File: config.mk
export PLATFORM = ihp-sg13g2
export DESIGN_NAME = enet_tx_sched
export DESIGN_NICKNAME = d
export VERILOG_FILES = /design/src/rtl/enet_tx_sched.sv
export SDC_FILE = /design/constraint.sdc
export NUM_CORES = 1
export LEC_CHECK = 0
export ABC_AREA = 1
export BUFFER_PORTS_ARGS = -buffer_cell sg13g2_buf_2
export CELL_PAD_IN_SITES_DETAIL_PLACEMENT = 0
export CELL_PAD_IN_SITES_GLOBAL_PLACEMENT = 1
export CORE_MARGIN = 22
export CORE_UTILIZATION = 45
export CTS_BUF_LIST = sg13g2_buf_16
export DETAILED_ROUTE_END_ITERATION = 16
export PLACE_DENSITY = 0.84
export SETUP_SLACK_MARGIN = 0.05
export SLEW_MARGIN = 20
export SYNTH_ARGS = -nofsm -noshare
export SYNTH_HDL_FRONTEND = slang
export SYNTH_SLANG_ARGS = --single-unit
File: constraint.sdc
create_clock -name clk_i -period 3.89 [get_ports clk_i]
set_input_delay 0.778 -clock clk_i [delete_from_list [all_inputs] [get_ports clk_i]]
set_output_delay 0.778 -clock clk_i [all_outputs]
set_load 0.05 [all_outputs]
File: src/rtl/enet_tx_sched.sv
// Ethernet TX descriptor scheduler: queues frame lengths, writes each to the MAC
// over a single-beat bus, waits for the transmitter, and enforces an inter-frame gap.
module enet_tx_sched #(
  parameter int DEPTH      = 4,
  parameter int GAP_CYCLES = 24,
  parameter int TIMEOUT    = 65535
) (
  input  logic        clk_i,
  input  logic        rst_i,
  input  logic        desc_valid_i,
  input  logic [11:0] desc_len_i,
  output logic        desc_ready_o,
  output logic [12:0] m_adr_o,
  output logic [31:0] m_dat_o,
  output logic [3:0]  m_sel_o,
  output logic        m_stb_o,
  output logic        m_we_o,
  input  logic        m_ack_i,
  input  logic        txempty_i,
  output logic        busy_o,
  output logic [4:0]  count_o,
  output logic        done_o,
  output logic        err_o
);

  localparam int PTR_W = (DEPTH > 1) ? $clog2(DEPTH) : 1;
  localparam logic [15:0] BUSY_LAST = 16'd15;
  localparam logic [15:0] GAP_LAST  = 16'(GAP_CYCLES - 1);
  localparam logic [15:0] TMO_LAST  = 16'(TIMEOUT);
  localparam logic [4:0]  FULL_CNT  = 5'(DEPTH);

  typedef enum logic [2:0] {
    S_IDLE,
    S_START,
    S_WAIT_BUSY,
    S_WAIT_DONE,
    S_GAP
  } state_t;

  state_t             state_q, state_d;
  logic [15:0]        cnt_q, cnt_d;
  logic [11:0]        len_q, len_d;
  logic [11:0]        mem_q [DEPTH];
  logic [11:0]        mem_d [DEPTH];
  logic [PTR_W-1:0]   wr_ptr_q, wr_ptr_d;
  logic [PTR_W-1:0]   rd_ptr_q, rd_ptr_d;
  logic [4:0]         count_q, count_d;

  logic        fifo_full;
  logic        fifo_empty;
  logic        push;
  logic        pop;
  logic [11:0] head;

  assign fifo_full  = (count_q == FULL_CNT);
  assign fifo_empty = (count_q == 5'd0);
  assign push       = desc_valid_i & ~fifo_full;
  assign pop        = (state_q == S_IDLE) & ~fifo_empty;
  assign head       = mem_q[rd_ptr_q];

  // Descriptor FIFO; a full FIFO refuses pushes even if a pop happens that cycle.
  always_comb begin
    mem_d    = mem_q;
    wr_ptr_d = wr_ptr_q;
    rd_ptr_d = rd_ptr_q;
    count_d  = count_q;
    if (push) begin
      mem_d[wr_ptr_q] = desc_len_i;
      wr_ptr_d        = wr_ptr_q + 1'b1;
    end
    if (pop) begin
      rd_ptr_d = rd_ptr_q + 1'b1;
    end
    case ({push, pop})
      2'b10:   count_d = count_q + 5'd1;
      2'b01:   count_d = count_q - 5'd1;
      default: count_d = count_q;
    endcase
  end

  always_ff @(posedge clk_i) begin
    mem_q <= mem_d;
  end

  // State register
  always_ff @(posedge clk_i or posedge rst_i) begin
    if (rst_i) begin
      state_q  <= S_IDLE;
      cnt_q    <= '0;
      len_q    <= '0;
      wr_ptr_q <= '0;
      rd_ptr_q <= '0;
      count_q  <= '0;
    end else begin
      state_q  <= state_d;
      cnt_q    <= cnt_d;
      len_q    <= len_d;
      wr_ptr_q <= wr_ptr_d;
      rd_ptr_q <= rd_ptr_d;
      count_q  <= count_d;
    end
  end

  // Next-state logic; cnt restarts from zero on every state change.
  always_comb begin
    state_d = state_q;
    cnt_d   = cnt_q + 16'd1;
    len_d   = len_q;
    case (state_q)
      S_IDLE: begin
        cnt_d = '0;
        if (!fifo_empty) begin
          len_d   = head;
          state_d = (head == 12'd0) ? S_GAP : S_START;
        end
      end
      S_START: begin
        cnt_d = '0;
        if (m_ack_i) state_d = S_WAIT_BUSY;
      end
      S_WAIT_BUSY: begin
        // A short frame may finish before txempty is ever seen low.
        if (!txempty_i || cnt_q == BUSY_LAST) begin
          state_d = S_WAIT_DONE;
          cnt_d   = '0;
        end
      end
      S_WAIT_DONE: begin
        if (txempty_i || cnt_q == TMO_LAST) begin
          state_d = S_GAP;
          cnt_d   = '0;
        end
      end
      S_GAP: begin
        if (cnt_q == GAP_LAST) begin
          state_d = S_IDLE;
          cnt_d   = '0;
        end
      end
      default: begin
        state_d = S_IDLE;
        cnt_d   = '0;
      end
    endcase
  end

  // Outputs; done/err fire in the cycle that commits the move into GAP.
  always_comb begin
    m_adr_o = '0;
    m_dat_o = '0;
    m_sel_o = '0;
    m_stb_o = 1'b0;
    m_we_o  = 1'b0;
    done_o  = 1'b0;
    err_o   = 1'b0;
    busy_o  = (state_q != S_IDLE);
    case (state_q)
      S_IDLE: begin
        done_o = ~fifo_empty & (head == 12'd0);
      end
      S_START: begin
        m_stb_o = 1'b1;
        m_we_o  = 1'b1;
        m_sel_o = 4'hF;
        m_dat_o = {20'b0, len_q};
      end
      S_WAIT_DONE: begin
        done_o = txempty_i;
        err_o  = ~txempty_i & (cnt_q == TMO_LAST);
      end
      default: begin
      end
    endcase
  end

  assign desc_ready_o = ~fifo_full;
  assign count_o      = count_q;

endmodule

==> run metrics, run 1 <==
status=finished, violations left; failing checks=max-fanout violations; first-pass GRT wire length=22,580 um; synth warn=1; GP Congestion=0.5222; Die Wd=176.7 um; mapped cell area=7923 sq um; Synth Flop Type=dfrbpq_1; crit end category=output pin; post-CTS setup buffer count=0; vias in the first global route=3,698; htree depth=4; antenna diode count=0; Worst Setup EP=done_o; die height=176.7 um; wire per inst=21.53 um; Final Skew=0.02200 ns; crit path max fanout=8; Clock transition at path regs=0.02 ns; Metal3 wire length=6445 um; Syn Inst Count=520; Worst EP arrival=1.87 ns; Lkg Pwr=0.5188 uW; Antenna Nets Post-Route=0; relative slew slack=87.77%; final setup vio count=0; Area growth syn-to-layout=19.95%; layout cell share with drive strength beyond 1=10.59%; min Tclk post-route=2.648 ns; WL Metal2=7138 um; Yosys top cell area share=54.41%; Reg2Reg Setup Slack=1.75 ns; Final period util=68.07%; TritonCTS clock tree=done; die area=31,220 sq um; Vias/cell=5.290; Worst Reg-to-Reg Cells=12; grt total ovfl=0; number of max-cap violations=0; crit path launch=rd_ptr_q[0]$_DFFE_PP0P_; fin nets=653; critical path class=reg2out; design area=9504 sq um; Final Max Tran Viols=0; CP Launch Type=register; Clock Sink Count=88; # Taps=0; power per cell area=324.0 nW/um^2; detailed placement HPWL=11,090 um; Fmax=377.7 MHz; Critical R2R Launch=cnt_q[0]$_DFF_PP0_; post-CTS resize count=0; Peak VDD IR=3.067 mV; max-fanout violation count=1; syn_area_per_cell=15.24 sq um; All-Layer GR Usage=6.287%; Yosys top cell by area=dfrbpq_1; total wire length=13,820 um; worst skew pair latency=0.22 ns; post-placement cell area=8689 sq um; final hold viol count=0; Top Layer Used=Metal4; row cnt=34; RSZ-0062 raised after global routing=no; Initial Util=46.54%; First-pass DRT Iterations=4; DRT iter0 DRCs=85; PortBufs=43; Unique masters post-synth=29; IO Count=77; Synth area leaders=dfrbpq_1, nand2_1, o21ai_1, buf_1, a21oi_1; Post-route DRC=0; Yosys reg bits=88; Num CTS Buffers=17; Seq/Total Area, Yosys=54.41%; CTS max path bufs=2; cts hold-fix bufs=0; TNS Setup=0 ns; Root Driver=buf_16; Worst R2R End=cnt_q[15]$_DFF_PP0_; CORE AREA=17,030 sq um; pin count of the biggest net entering global routing=17; WP data required=3.11 ns; Worst-Margin Slew=0.3066 ns; synth cell count leaders=dfrbpq_1, nand2_1, o21ai_1, buf_1, inv_1; Metal4 WL=237 um; count leader, synth=dfrbpq_1; initial antenna violation count=0; final core utilization=55.82%; vias=3,396; worst hold path class=reg2reg
==> cells in the final DEF (no fill, tap or decap) <==
cell | synthesis | routed
a21oi_1 | 39 | 39
tielo | 1 | 33
inv_2 | 1 | 1
nand3b_1 | 1 | 1
nor4_1 | 3 | 3
nand4_1 | 9 | 9
xnor2_1 | 10 | 10
nor2_1 | 38 | 38
mux2_1 | 8 | 8
dfrbpq_1 | 88 | 88
inv_1 | 56 | 64
a21o_1 | 1 | 1
xor2_1 | 1 | 1
nand2b_1 | 5 | 5
nor3_1 | 16 | 16
o21ai_1 | 66 | 66
buf_1 | 56 | 32
a22oi_1 | 1 | 1
or3_1 | 1 | 1
and3_1 | 1 | 1
a21oi_2 | 1 | 1
tiehi | 1 | 48
nor2_2 | 1 | 1
nor3_2 | 4 | 4
nand2_2 | 1 | 1
nor2b_1 | 16 | 16
nand3_1 | 10 | 10
nand2_1 | 83 | 83
buf_16 | 0 | 17
buf_2 | 0 | 43
==> critical path, cell delays in order (launching register included) <==
cell and delay (ns):
dfrbpq_1 0.23, buf_1 0.16, buf_1 0.20, buf_1 0.20, mux2_1 0.19, a21oi_1 0.10, nand4_1 0.13, or3_1 0.19
o21ai_1 0.10, buf_2 0.17
==> worst min path at each step <==
| stage | slack, ns | endpoint | cells after the start | from |
|---|---|---|---|---|
| floorplan | 0.26 | cnt_q[0]$_DFF_PP0_ | 1 | cnt_q[0]$_DFF_PP0_ |
| global placement | 0.27 | cnt_q[0]$_DFF_PP0_ | 1 | cnt_q[0]$_DFF_PP0_ |
| detailed placement | 0.27 | cnt_q[0]$_DFF_PP0_ | 1 | cnt_q[0]$_DFF_PP0_ |
| CTS | 0.28 | cnt_q[0]$_DFF_PP0_ | 1 | cnt_q[0]$_DFF_PP0_ |
| global route | 0.30 | count_o[4]$_DFFE_PP0P_ | 1 | count_o[4]$_DFFE_PP0P_ |
| finish | 0.28 | cnt_q[0]$_DFF_PP0_ | 1 | cnt_q[0]$_DFF_PP0_ |
==> area by class of cell <==
type,count,area (sq um)
clock buffers,17,771.1
clock inverters,8,43.55
fillers,967,7523
inverters,57,312.1
multi-input cells,316,2856
flip-flops and latches,88,4311
tie cells,81,587.9
repair buffers,75,622.3
==> per-stage QoR <==
step                setup WS (ns)  power [uW]  hold slack (ns)  instances
floorplan                   1.602        2038           0.2553        599
global placement            1.505        2163           0.2685        617
detailed placement          1.459        2175           0.2743        617
CTS                         1.223        3102           0.2822        642
global route               0.9347        3218           0.2978        642
finish                      1.242        3079           0.2837        642
==> layer usage <==
layer	up-vias	GRT usage, %
Metal2	1491	15.14
Metal5	-	0
Metal4	0	0
Metal1	1881	-
Metal3	24	10.53
==> registers in the layout, indices dropped and copies added (netlist names) <==
register	flops
mem_q	48
cnt_q	16
len_q	12
count_o	5
state_q	3
rd_ptr_q	2
wr_ptr_q	2
==> cell families after synthesis <==
logic type / share of synthesized area, %
AO/OA/AOI/OAI: 12.50
flip-flops: 54.41
buffers and inverters: 9.366
multiplexers: 1.832
other: 0.1832
XOR/XNOR: 2.015
AND/OR/NAND/NOR: 19.69
==> power breakdown <==
group,internal [uW],switching (uW),total (uW)
Clock,635,279,915
Combinational,171,310,482
Sequential,1580,97.7,1680
Total,2390,687,3080
Note: power is estimated with default switching activity, not from simulation.
==> run 2, diff against run 1 <==
--- a/config.mk
+++ b/config.mk
@@ -5,15 +5,15 @@
 export SDC_FILE = /design/constraint.sdc
 export NUM_CORES = 1
 export LEC_CHECK = 0
-export ABC_AREA = 1
+export ABC_AREA = 0
 export BUFFER_PORTS_ARGS = -buffer_cell sg13g2_buf_2
 export CELL_PAD_IN_SITES_DETAIL_PLACEMENT = 0
 export CELL_PAD_IN_SITES_GLOBAL_PLACEMENT = 1
 export CORE_MARGIN = 22
-export CORE_UTILIZATION = 45
+export CORE_UTILIZATION = 42
 export CTS_BUF_LIST = sg13g2_buf_16
 export DETAILED_ROUTE_END_ITERATION = 16
-export PLACE_DENSITY = 0.84
+export PLACE_DENSITY = 0.78
 export SETUP_SLACK_MARGIN = 0.05
 export SLEW_MARGIN = 20
 export SYNTH_ARGS = -nofsm -noshare
==> constraint.sdc (replaced) <==
create_clock -name clk_i -period 2.4 [get_ports clk_i]
set_input_delay 0.48 -clock clk_i [delete_from_list [all_inputs] [get_ports clk_i]]
set_output_delay 0.48 -clock clk_i [all_outputs]
set_load 0.05 [all_outputs]
==> run metrics, run 2 <==
Critical R2R Launch=count_o[0]$_DFFE_PP0P_ (was cnt_q[0]$_DFF_PP0_); fillers=952 (was 967); fin nets=489 (was 653); worst hold path class=reg2reg (unchanged); mapped cell area=7762 sq um (was 7923 sq um); pin count of the biggest net entering global routing=17 (unchanged); status=finished, violations left (unchanged); count leader, synth=dfrbpq_1 (unchanged); Synth area leaders=dfrbpq_1, mux2_1, mux4_1, buf_1, xnor2_1 (was dfrbpq_1, nand2_1, o21ai_1, buf_1, a21oi_1); leading cell type in the layout, fill and taps excluded=dfrbpq_1 (unchanged); crit end category=output pin (unchanged); min Tclk post-route=2.245 ns; vias=2,697 (was 3,396); vias in the first global route=2,925 (was 3,698); Clock Sink Count=88 (unchanged); grt total ovfl=0 (unchanged); Worst-Margin Slew=0.4773 ns (was 0.3066 ns); Vias/cell=5.642 (was 5.290); design area=9326 sq um (was 9504 sq um); Reg2Reg Setup Slack=0.73 ns (was 1.75 ns); Peak VDD IR=12.55 mV (was 3.067 mV); critical path class=reg2out (unchanged); power per cell area=694.7 nW/um^2 (was 324.0 nW/um^2); Final Max Tran Viols=0 (unchanged); slowest stage cell on the critical path=dfrbpq_1 (unchanged); cts hold-fix bufs=0 (unchanged); final setup vio count=0 (unchanged); Largest register FFs=48 (unchanged); Seq/Total Area, Yosys=55.54% (was 54.41%); syn_area_per_cell=21.56 sq um (was 15.24 sq um); Final period util=93.52%; Lkg Pwr=0.6063 uW (was 0.5188 uW); max-fanout violation count=1 (unchanged); layout cell share with drive strength beyond 1=14.44% (was 10.59%); CP Launch Type=register (unchanged); Post-route DRC=0 (unchanged); Worst Reg-to-Reg Cells=7 (was 12); GP Congestion=0.4781 (was 0.5222); All-Layer GR Usage=5.735% (was 6.287%); Crit path largest cell delay=0.33 ns (was 0.23 ns); Initial Util=43.19% (was 46.54%); CTS max path bufs=2 (unchanged); number of max-cap violations=0 (unchanged); detailed placement HPWL=10,360 um (was 11,090 um); Worst Setup EP=done_o (unchanged); die area=32,380 sq um (was 31,220 sq um); Num CTS Buffers=17 (unchanged); Die Wd=179.9 um (was 176.7 um); # Taps=0 (unchanged); htree depth=4 (unchanged); Clock transition at path regs=0.02 ns (about the same); CORE AREA=17,970 sq um (was 17,030 sq um); RSZ-0062 raised after global routing=no (unchanged); WP data required=1.92 ns (was 3.11 ns); post-placement cell area=8511 sq um (was 8689 sq um); first-pass GRT wire length=20,270 um (was 22,580 um); relative slew slack=80.96% (was 87.77%); wire per inst=27.70 um (was 21.53 um); critical path depth=7 (was 9); row cnt=35 (was 34); Synth Flop Type=dfrbpq_1 (unchanged); Antenna Nets Post-Route=0 (unchanged); crit-path cells=buf_8 -> buf_1 -> mux4_1 -> nor4_1 -> nand4_1 -> o21ai_1 -> buf_2 (was buf_1 -> buf_1 -> buf_1 -> mux2_1 -> a21oi_1 -> nand4_1 -> or3_1 -> o21ai_1 -> buf_2); Area growth syn-to-layout=20.15% (was 19.95%); Yosys top cell area share=55.54% (was 54.41%); Unique masters post-synth=33 (was 29); crit path launch=rd_ptr_q[0]$_DFFE_PP0P_ (unchanged); Fmax=445.5 MHz; Largest regs=mem_q (48), cnt_q (16), len_q (12) (unchanged); CP delay by family, top=buffers and inverters (unchanged); Buf/Inv on CP=3 (was 4); Final Skew=0.004663 ns (was 0.02200 ns); Syn Inst Count=360 (was 520); Yosys reg bits=88 (unchanged); initial antenna violation count=0 (unchanged); commonest cells after routing, fill and taps aside=dfrbpq_1, mux2_1, tiehi (was dfrbpq_1, nand2_1, o21ai_1); failing checks=max-fanout violations (unchanged); antenna diode count=0 (unchanged); total wire length=13,240 um (was 13,820 um); First-pass DRT Iterations=4 (unchanged); PortBufs=43 (unchanged); IO Count=77 (unchanged); Yosys top cell by area=dfrbpq_1 (unchanged); worst skew pair latency=0.21 ns (was 0.22 ns); Worst EP arrival=1.76 ns (was 1.87 ns); synth warn=1 (unchanged); Largest Register=mem_q (unchanged); DRT iter0 DRCs=128 (was 85); Worst R2R End=mem_q[29]$_DFFE_PP_ (was cnt_q[15]$_DFF_PP0_); die height=179.9 um (was 176.7 um); TritonCTS clock tree=done (unchanged); post-CTS resize count=0 (unchanged); post-CTS setup buffer count=0 (unchanged); final hold viol count=0 (unchanged); synth cell count leaders=dfrbpq_1, mux2_1, buf_1, nor2_1, and2_1 (was dfrbpq_1, nand2_1, o21ai_1, buf_1, inv_1); crit path max fanout=8 (unchanged); TNS Setup=0 ns (unchanged); Root Driver=buf_16 (unchanged)
-- run 2: cell types whose count changed after synthesis, moves of 10 or more --
cell,change
nor2b_1,-15
a21oi_1,-35
o21ai_1,-61
and2_1,+15
xor2_1,+10
nand2_1,-72
mux4_1,+12
inv_1,-47
buf_1,-16
nor2_1,-14
mux2_1,+51
-- run 2: layout make-up --
type	instances	area (sq um)	share of cell area, %
clock buffer	17	771.1	8.268
multi-input combinational	212	2996	32.12
tie	81	587.9	6.303
inverter	9	48.99	0.5253
clock inverter	8	43.55	0.4669
sequential	88	4311	46.23
timing repair buffer	63	567.9	6.089
-- run 2: power by group --
| part | internal, uW | switching (uW) |
|---|---|---|
| combinational | 909 | 913 |
| clock | 1030 | 456 |
| sequential | 2860 | 307 |
-- run 2: worst min-delay path by stage --
stage,to,start,depth (start not counted),slack (ns)
final,len_q[3]$_DFFE_PP0P_,len_q[3]$_DFFE_PP0P_,2,0.28
after CTS,len_q[3]$_DFFE_PP0P_,len_q[3]$_DFFE_PP0P_,2,0.29
after detailed placement,len_q[3]$_DFFE_PP0P_,len_q[3]$_DFFE_PP0P_,2,0.28
after floorplan,len_q[3]$_DFFE_PP0P_,len_q[3]$_DFFE_PP0P_,2,0.26
after global placement,len_q[3]$_DFFE_PP0P_,len_q[3]$_DFFE_PP0P_,2,0.28
after global routing,len_q[3]$_DFFE_PP0P_,len_q[3]$_DFFE_PP0P_,2,0.32
-- run 2: logic make-up (layout without fill, tap and decap cells) --
family / count (synthesis) / count (layout) / share of synthesized area (%)
other: 2 / 81 / 0.1870
AO/OA/AOI/OAI: 18 / 18 / 2.500
flip-flops: 88 / 88 / 55.54
AND/OR/NAND/NOR: 99 / 99 / 11.92
multiplexers: 71 / 71 / 19.68
XOR/XNOR: 24 / 24 / 4.488
buffers and inverters: 58 / 97 / 5.680
-- run 2: stage by stage --
stage	setup slack, ns	std cells	hold WS (ns)	util (%)	total power (uW)
finish	0.1555	478	0.2822	51.89	6479
global route	0.05405	478	0.3150	51.89	6756
CTS	0.1516	478	0.2853	51.89	6522
detailed placement	0.4093	453	0.2786	47.36	5025
global placement	0.4634	453	0.2760	47.36	4991
floorplan	0.6292	439	0.2616	-	4588
-- run 2: worst register-to-register path: cells and delay by family, from the launching register on --
family                 cells  stage delay, ns
AOI/OAI and AO/OA          1            0.12
DFF                        1            0.24
and+or+nand+nor            3            0.53
buffers and inverters      2            0.44
muxes                      1            0.23
-- run 2: metal layers --
| layer | routed length [um] | GRT usage (%) | vias up |
|---|---|---|---|
| Metal1 | - | - | 1459 |
| Metal2 | 7445 | 14.55 | 1218 |
| Metal3 | 5731 | 9.027 | 20 |
| Metal4 | 63 | 0 | 0 |
| Metal5 | 0 | 0 | - |
==> run 3, diff against run 2 <==
--- a/config.mk
+++ b/config.mk
@@ -5,15 +5,15 @@
 export SDC_FILE = /design/constraint.sdc
 export NUM_CORES = 1
 export LEC_CHECK = 0
-export ABC_AREA = 0
+export ABC_AREA = 1
 export BUFFER_PORTS_ARGS = -buffer_cell sg13g2_buf_2
 export CELL_PAD_IN_SITES_DETAIL_PLACEMENT = 0
 export CELL_PAD_IN_SITES_GLOBAL_PLACEMENT = 1
 export CORE_MARGIN = 22
-export CORE_UTILIZATION = 42
+export CORE_UTILIZATION = 40
 export CTS_BUF_LIST = sg13g2_buf_16
 export DETAILED_ROUTE_END_ITERATION = 16
-export PLACE_DENSITY = 0.78
+export PLACE_DENSITY = 0.79
 export SETUP_SLACK_MARGIN = 0.05
 export SLEW_MARGIN = 20
 export SYNTH_ARGS = -nofsm -noshare
==> run metrics, run 3 (same netlist as run 1, synthesis figures left out) <==
cts hold-fix bufs=0 (unchanged); WL Metal2=7360 um (was 7445 um); Antenna Nets Post-Route=0 (unchanged); critical path class=reg2out (unchanged); Final WS setup=0.1775 ns (was 0.1555 ns); GP Congestion=0.5176 (was 0.4781); status=finished, violations left (unchanged); DRT iter0 DRCs=155 (was 128); Metal3 wire length=6307 um (was 5731 um); Largest Register=mem_q (unchanged); Area growth syn-to-layout=20.45% (was 20.15%); wire per inst=21.68 um (was 27.70 um); Worst-Margin Slew=0.2809 ns (was 0.4773 ns); Root Driver=buf_16 (unchanged); pin count of the biggest net entering global routing=17 (unchanged); antenna diode count=0 (unchanged); total wire length=14,030 um (was 13,240 um); TritonCTS clock tree=done (unchanged); Metal4 WL=357 um (was 63 um); worst skew pair latency=0.22 ns (was 0.21 ns); Initial Util=40.28% (was 43.19%); Lkg Pwr=0.6777 uW (was 0.6063 uW); Die Wd=184.7 um (was 179.9 um); min Tclk post-route=2.222 ns (was 2.245 ns); crit path max fanout=4 (was 8); Clock Sink Count=88 (unchanged); first-pass GRT wire length=22,150 um (was 20,270 um); Final Skew=0.006916 ns (was 0.004663 ns); PortBufs=43 (unchanged); final hold viol count=0 (unchanged); failing checks=max-fanout violations (unchanged); hold_ws=0.2878 ns (was 0.2822 ns); TNS Setup=0 ns (unchanged); WP data required=1.92 ns (about the same); Final period util=92.60% (was 93.52%); vias=3,460 (was 2,697); vias in the first global route=3,608 (was 2,925); commonest cells after routing, fill and taps aside=dfrbpq_1, nand2_1, o21ai_1 (was dfrbpq_1, mux2_1, tiehi); RSZ-0062 raised after global routing=no (unchanged); Num CTS Buffers=17 (unchanged); detailed placement HPWL=10,940 um (was 10,360 um); htree depth=4 (unchanged); Power Total=5004 uW (was 6479 uW); CORE AREA=19,670 sq um (was 17,970 sq um); Post-route DRC=0 (unchanged); CP Launch Type=register (unchanged); worst hold path class=reg2reg (unchanged); Worst EP arrival=1.74 ns (was 1.76 ns); final core utilization=48.52% (was 51.89%); IO Count=77 (unchanged); CTS max path bufs=2 (unchanged); # Taps=0 (unchanged); Vias/cell=5.348 (was 5.642); Fmax=449.9 MHz (was 445.5 MHz); Final Max Tran Viols=0 (unchanged); row cnt=37 (was 35); All-Layer GR Usage=5.672% (was 5.735%); leading cell type in the layout, fill and taps excluded=dfrbpq_1 (unchanged); crit end category=output pin (unchanged); layout cell share with drive strength beyond 1=10.82% (was 14.44%); Largest regs=mem_q (48), cnt_q (16), len_q (12) (unchanged); number of max-cap violations=0 (unchanged); grt total ovfl=0 (unchanged); initial antenna violation count=0 (unchanged); power per cell area=524.3 nW/um^2 (was 694.7 nW/um^2); pre-CTS setup slack=0.3361 ns (was 0.4093 ns); die area=34,130 sq um (was 32,380 sq um); Largest register FFs=48 (unchanged); die height=184.7 um (was 179.9 um); final setup vio count=0 (unchanged); fin nets=658 (was 489); max-fanout violation count=1 (unchanged); Peak VDD IR=7.097 mV (was 12.55 mV); relative slew slack=88.80% (was 80.96%); Clock transition at path regs=0.03 ns (was 0.02 ns); First-pass DRT Iterations=4 (unchanged)
==> run 3: final timing paths <==
path,start,endpoint,slack (ns),depth (start not counted)
setup reg to reg,cnt_q[0]$_DFF_PP0_,cnt_q[9]$_DFF_PP0_,0.31,14
max in group asynchronous,rst_i,len_q[7]$_DFFE_PP0P_,1.25,4
hold / removal,mem_q[5]$_DFFE_PP_,mem_q[5]$_DFFE_PP_,0.29,2
min in group asynchronous,rst_i,len_q[3]$_DFFE_PP0P_,0.63,2
hold reg to reg,mem_q[5]$_DFFE_PP_,mem_q[5]$_DFFE_PP_,0.29,2
setup / recovery,cnt_q[0]$_DFF_PP0_,err_o,0.18,10
==> run 3: metrics by stage <==
step                cells  area, sq um
floorplan             599         8497
global placement      616         8684
detailed placement    616         8684
CTS                   641         9498
global route          647         9544
finish                647         9544
==> run 3: repair_timing <==
item,CTS,global route
setup endpoints to repair,0,6
setup buffers,0,6
gates resized for setup,0,0
hold endpoints to repair,0,0
==> run 3: where the power goes <==
part / switching [uW] / internal [uW]
Clock: 460 / 1030
Combinational: 515 / 278
Sequential: 152 / 2570
Total: 1130 / 3880
==> run 3: critical path, cell delays in order, from the launching register on <==
cell	delay, ns
dfrbpq_1	0.21
nand2_2	0.09
nor3_2	0.11
nand4_1	0.16
nor3_2	0.15
nand4_1	0.14
buf_2	0.12
nor3_2	0.12
nand3_1	0.18
nor2b_1	0.09
buf_2	0.16
==> run 3: final cells by class <==
type | count | area [sq um]
tie cells | 81 | 587.9
clock inverters | 8 | 43.55
fillers | 1175 | 10130
flip-flops and latches | 88 | 4311
repair buffers | 80 | 662.3
multi-input cells | 316 | 2856
clock buffers | 17 | 771.1
inverters | 57 | 312.1
==> run 3: metal layers <==
| layer | GRT usage (%) | up-vias | part of all wire (%) |
|---|---|---|---|
| Metal1 | - | 1886 | - |
| Metal2 | 14.01 | 1516 | 52 |
| Metal3 | 9.023 | 56 | 45 |
| Metal4 | 0.2670 | 2 | 2.5 |
| Metal5 | 0 | - | 0 |
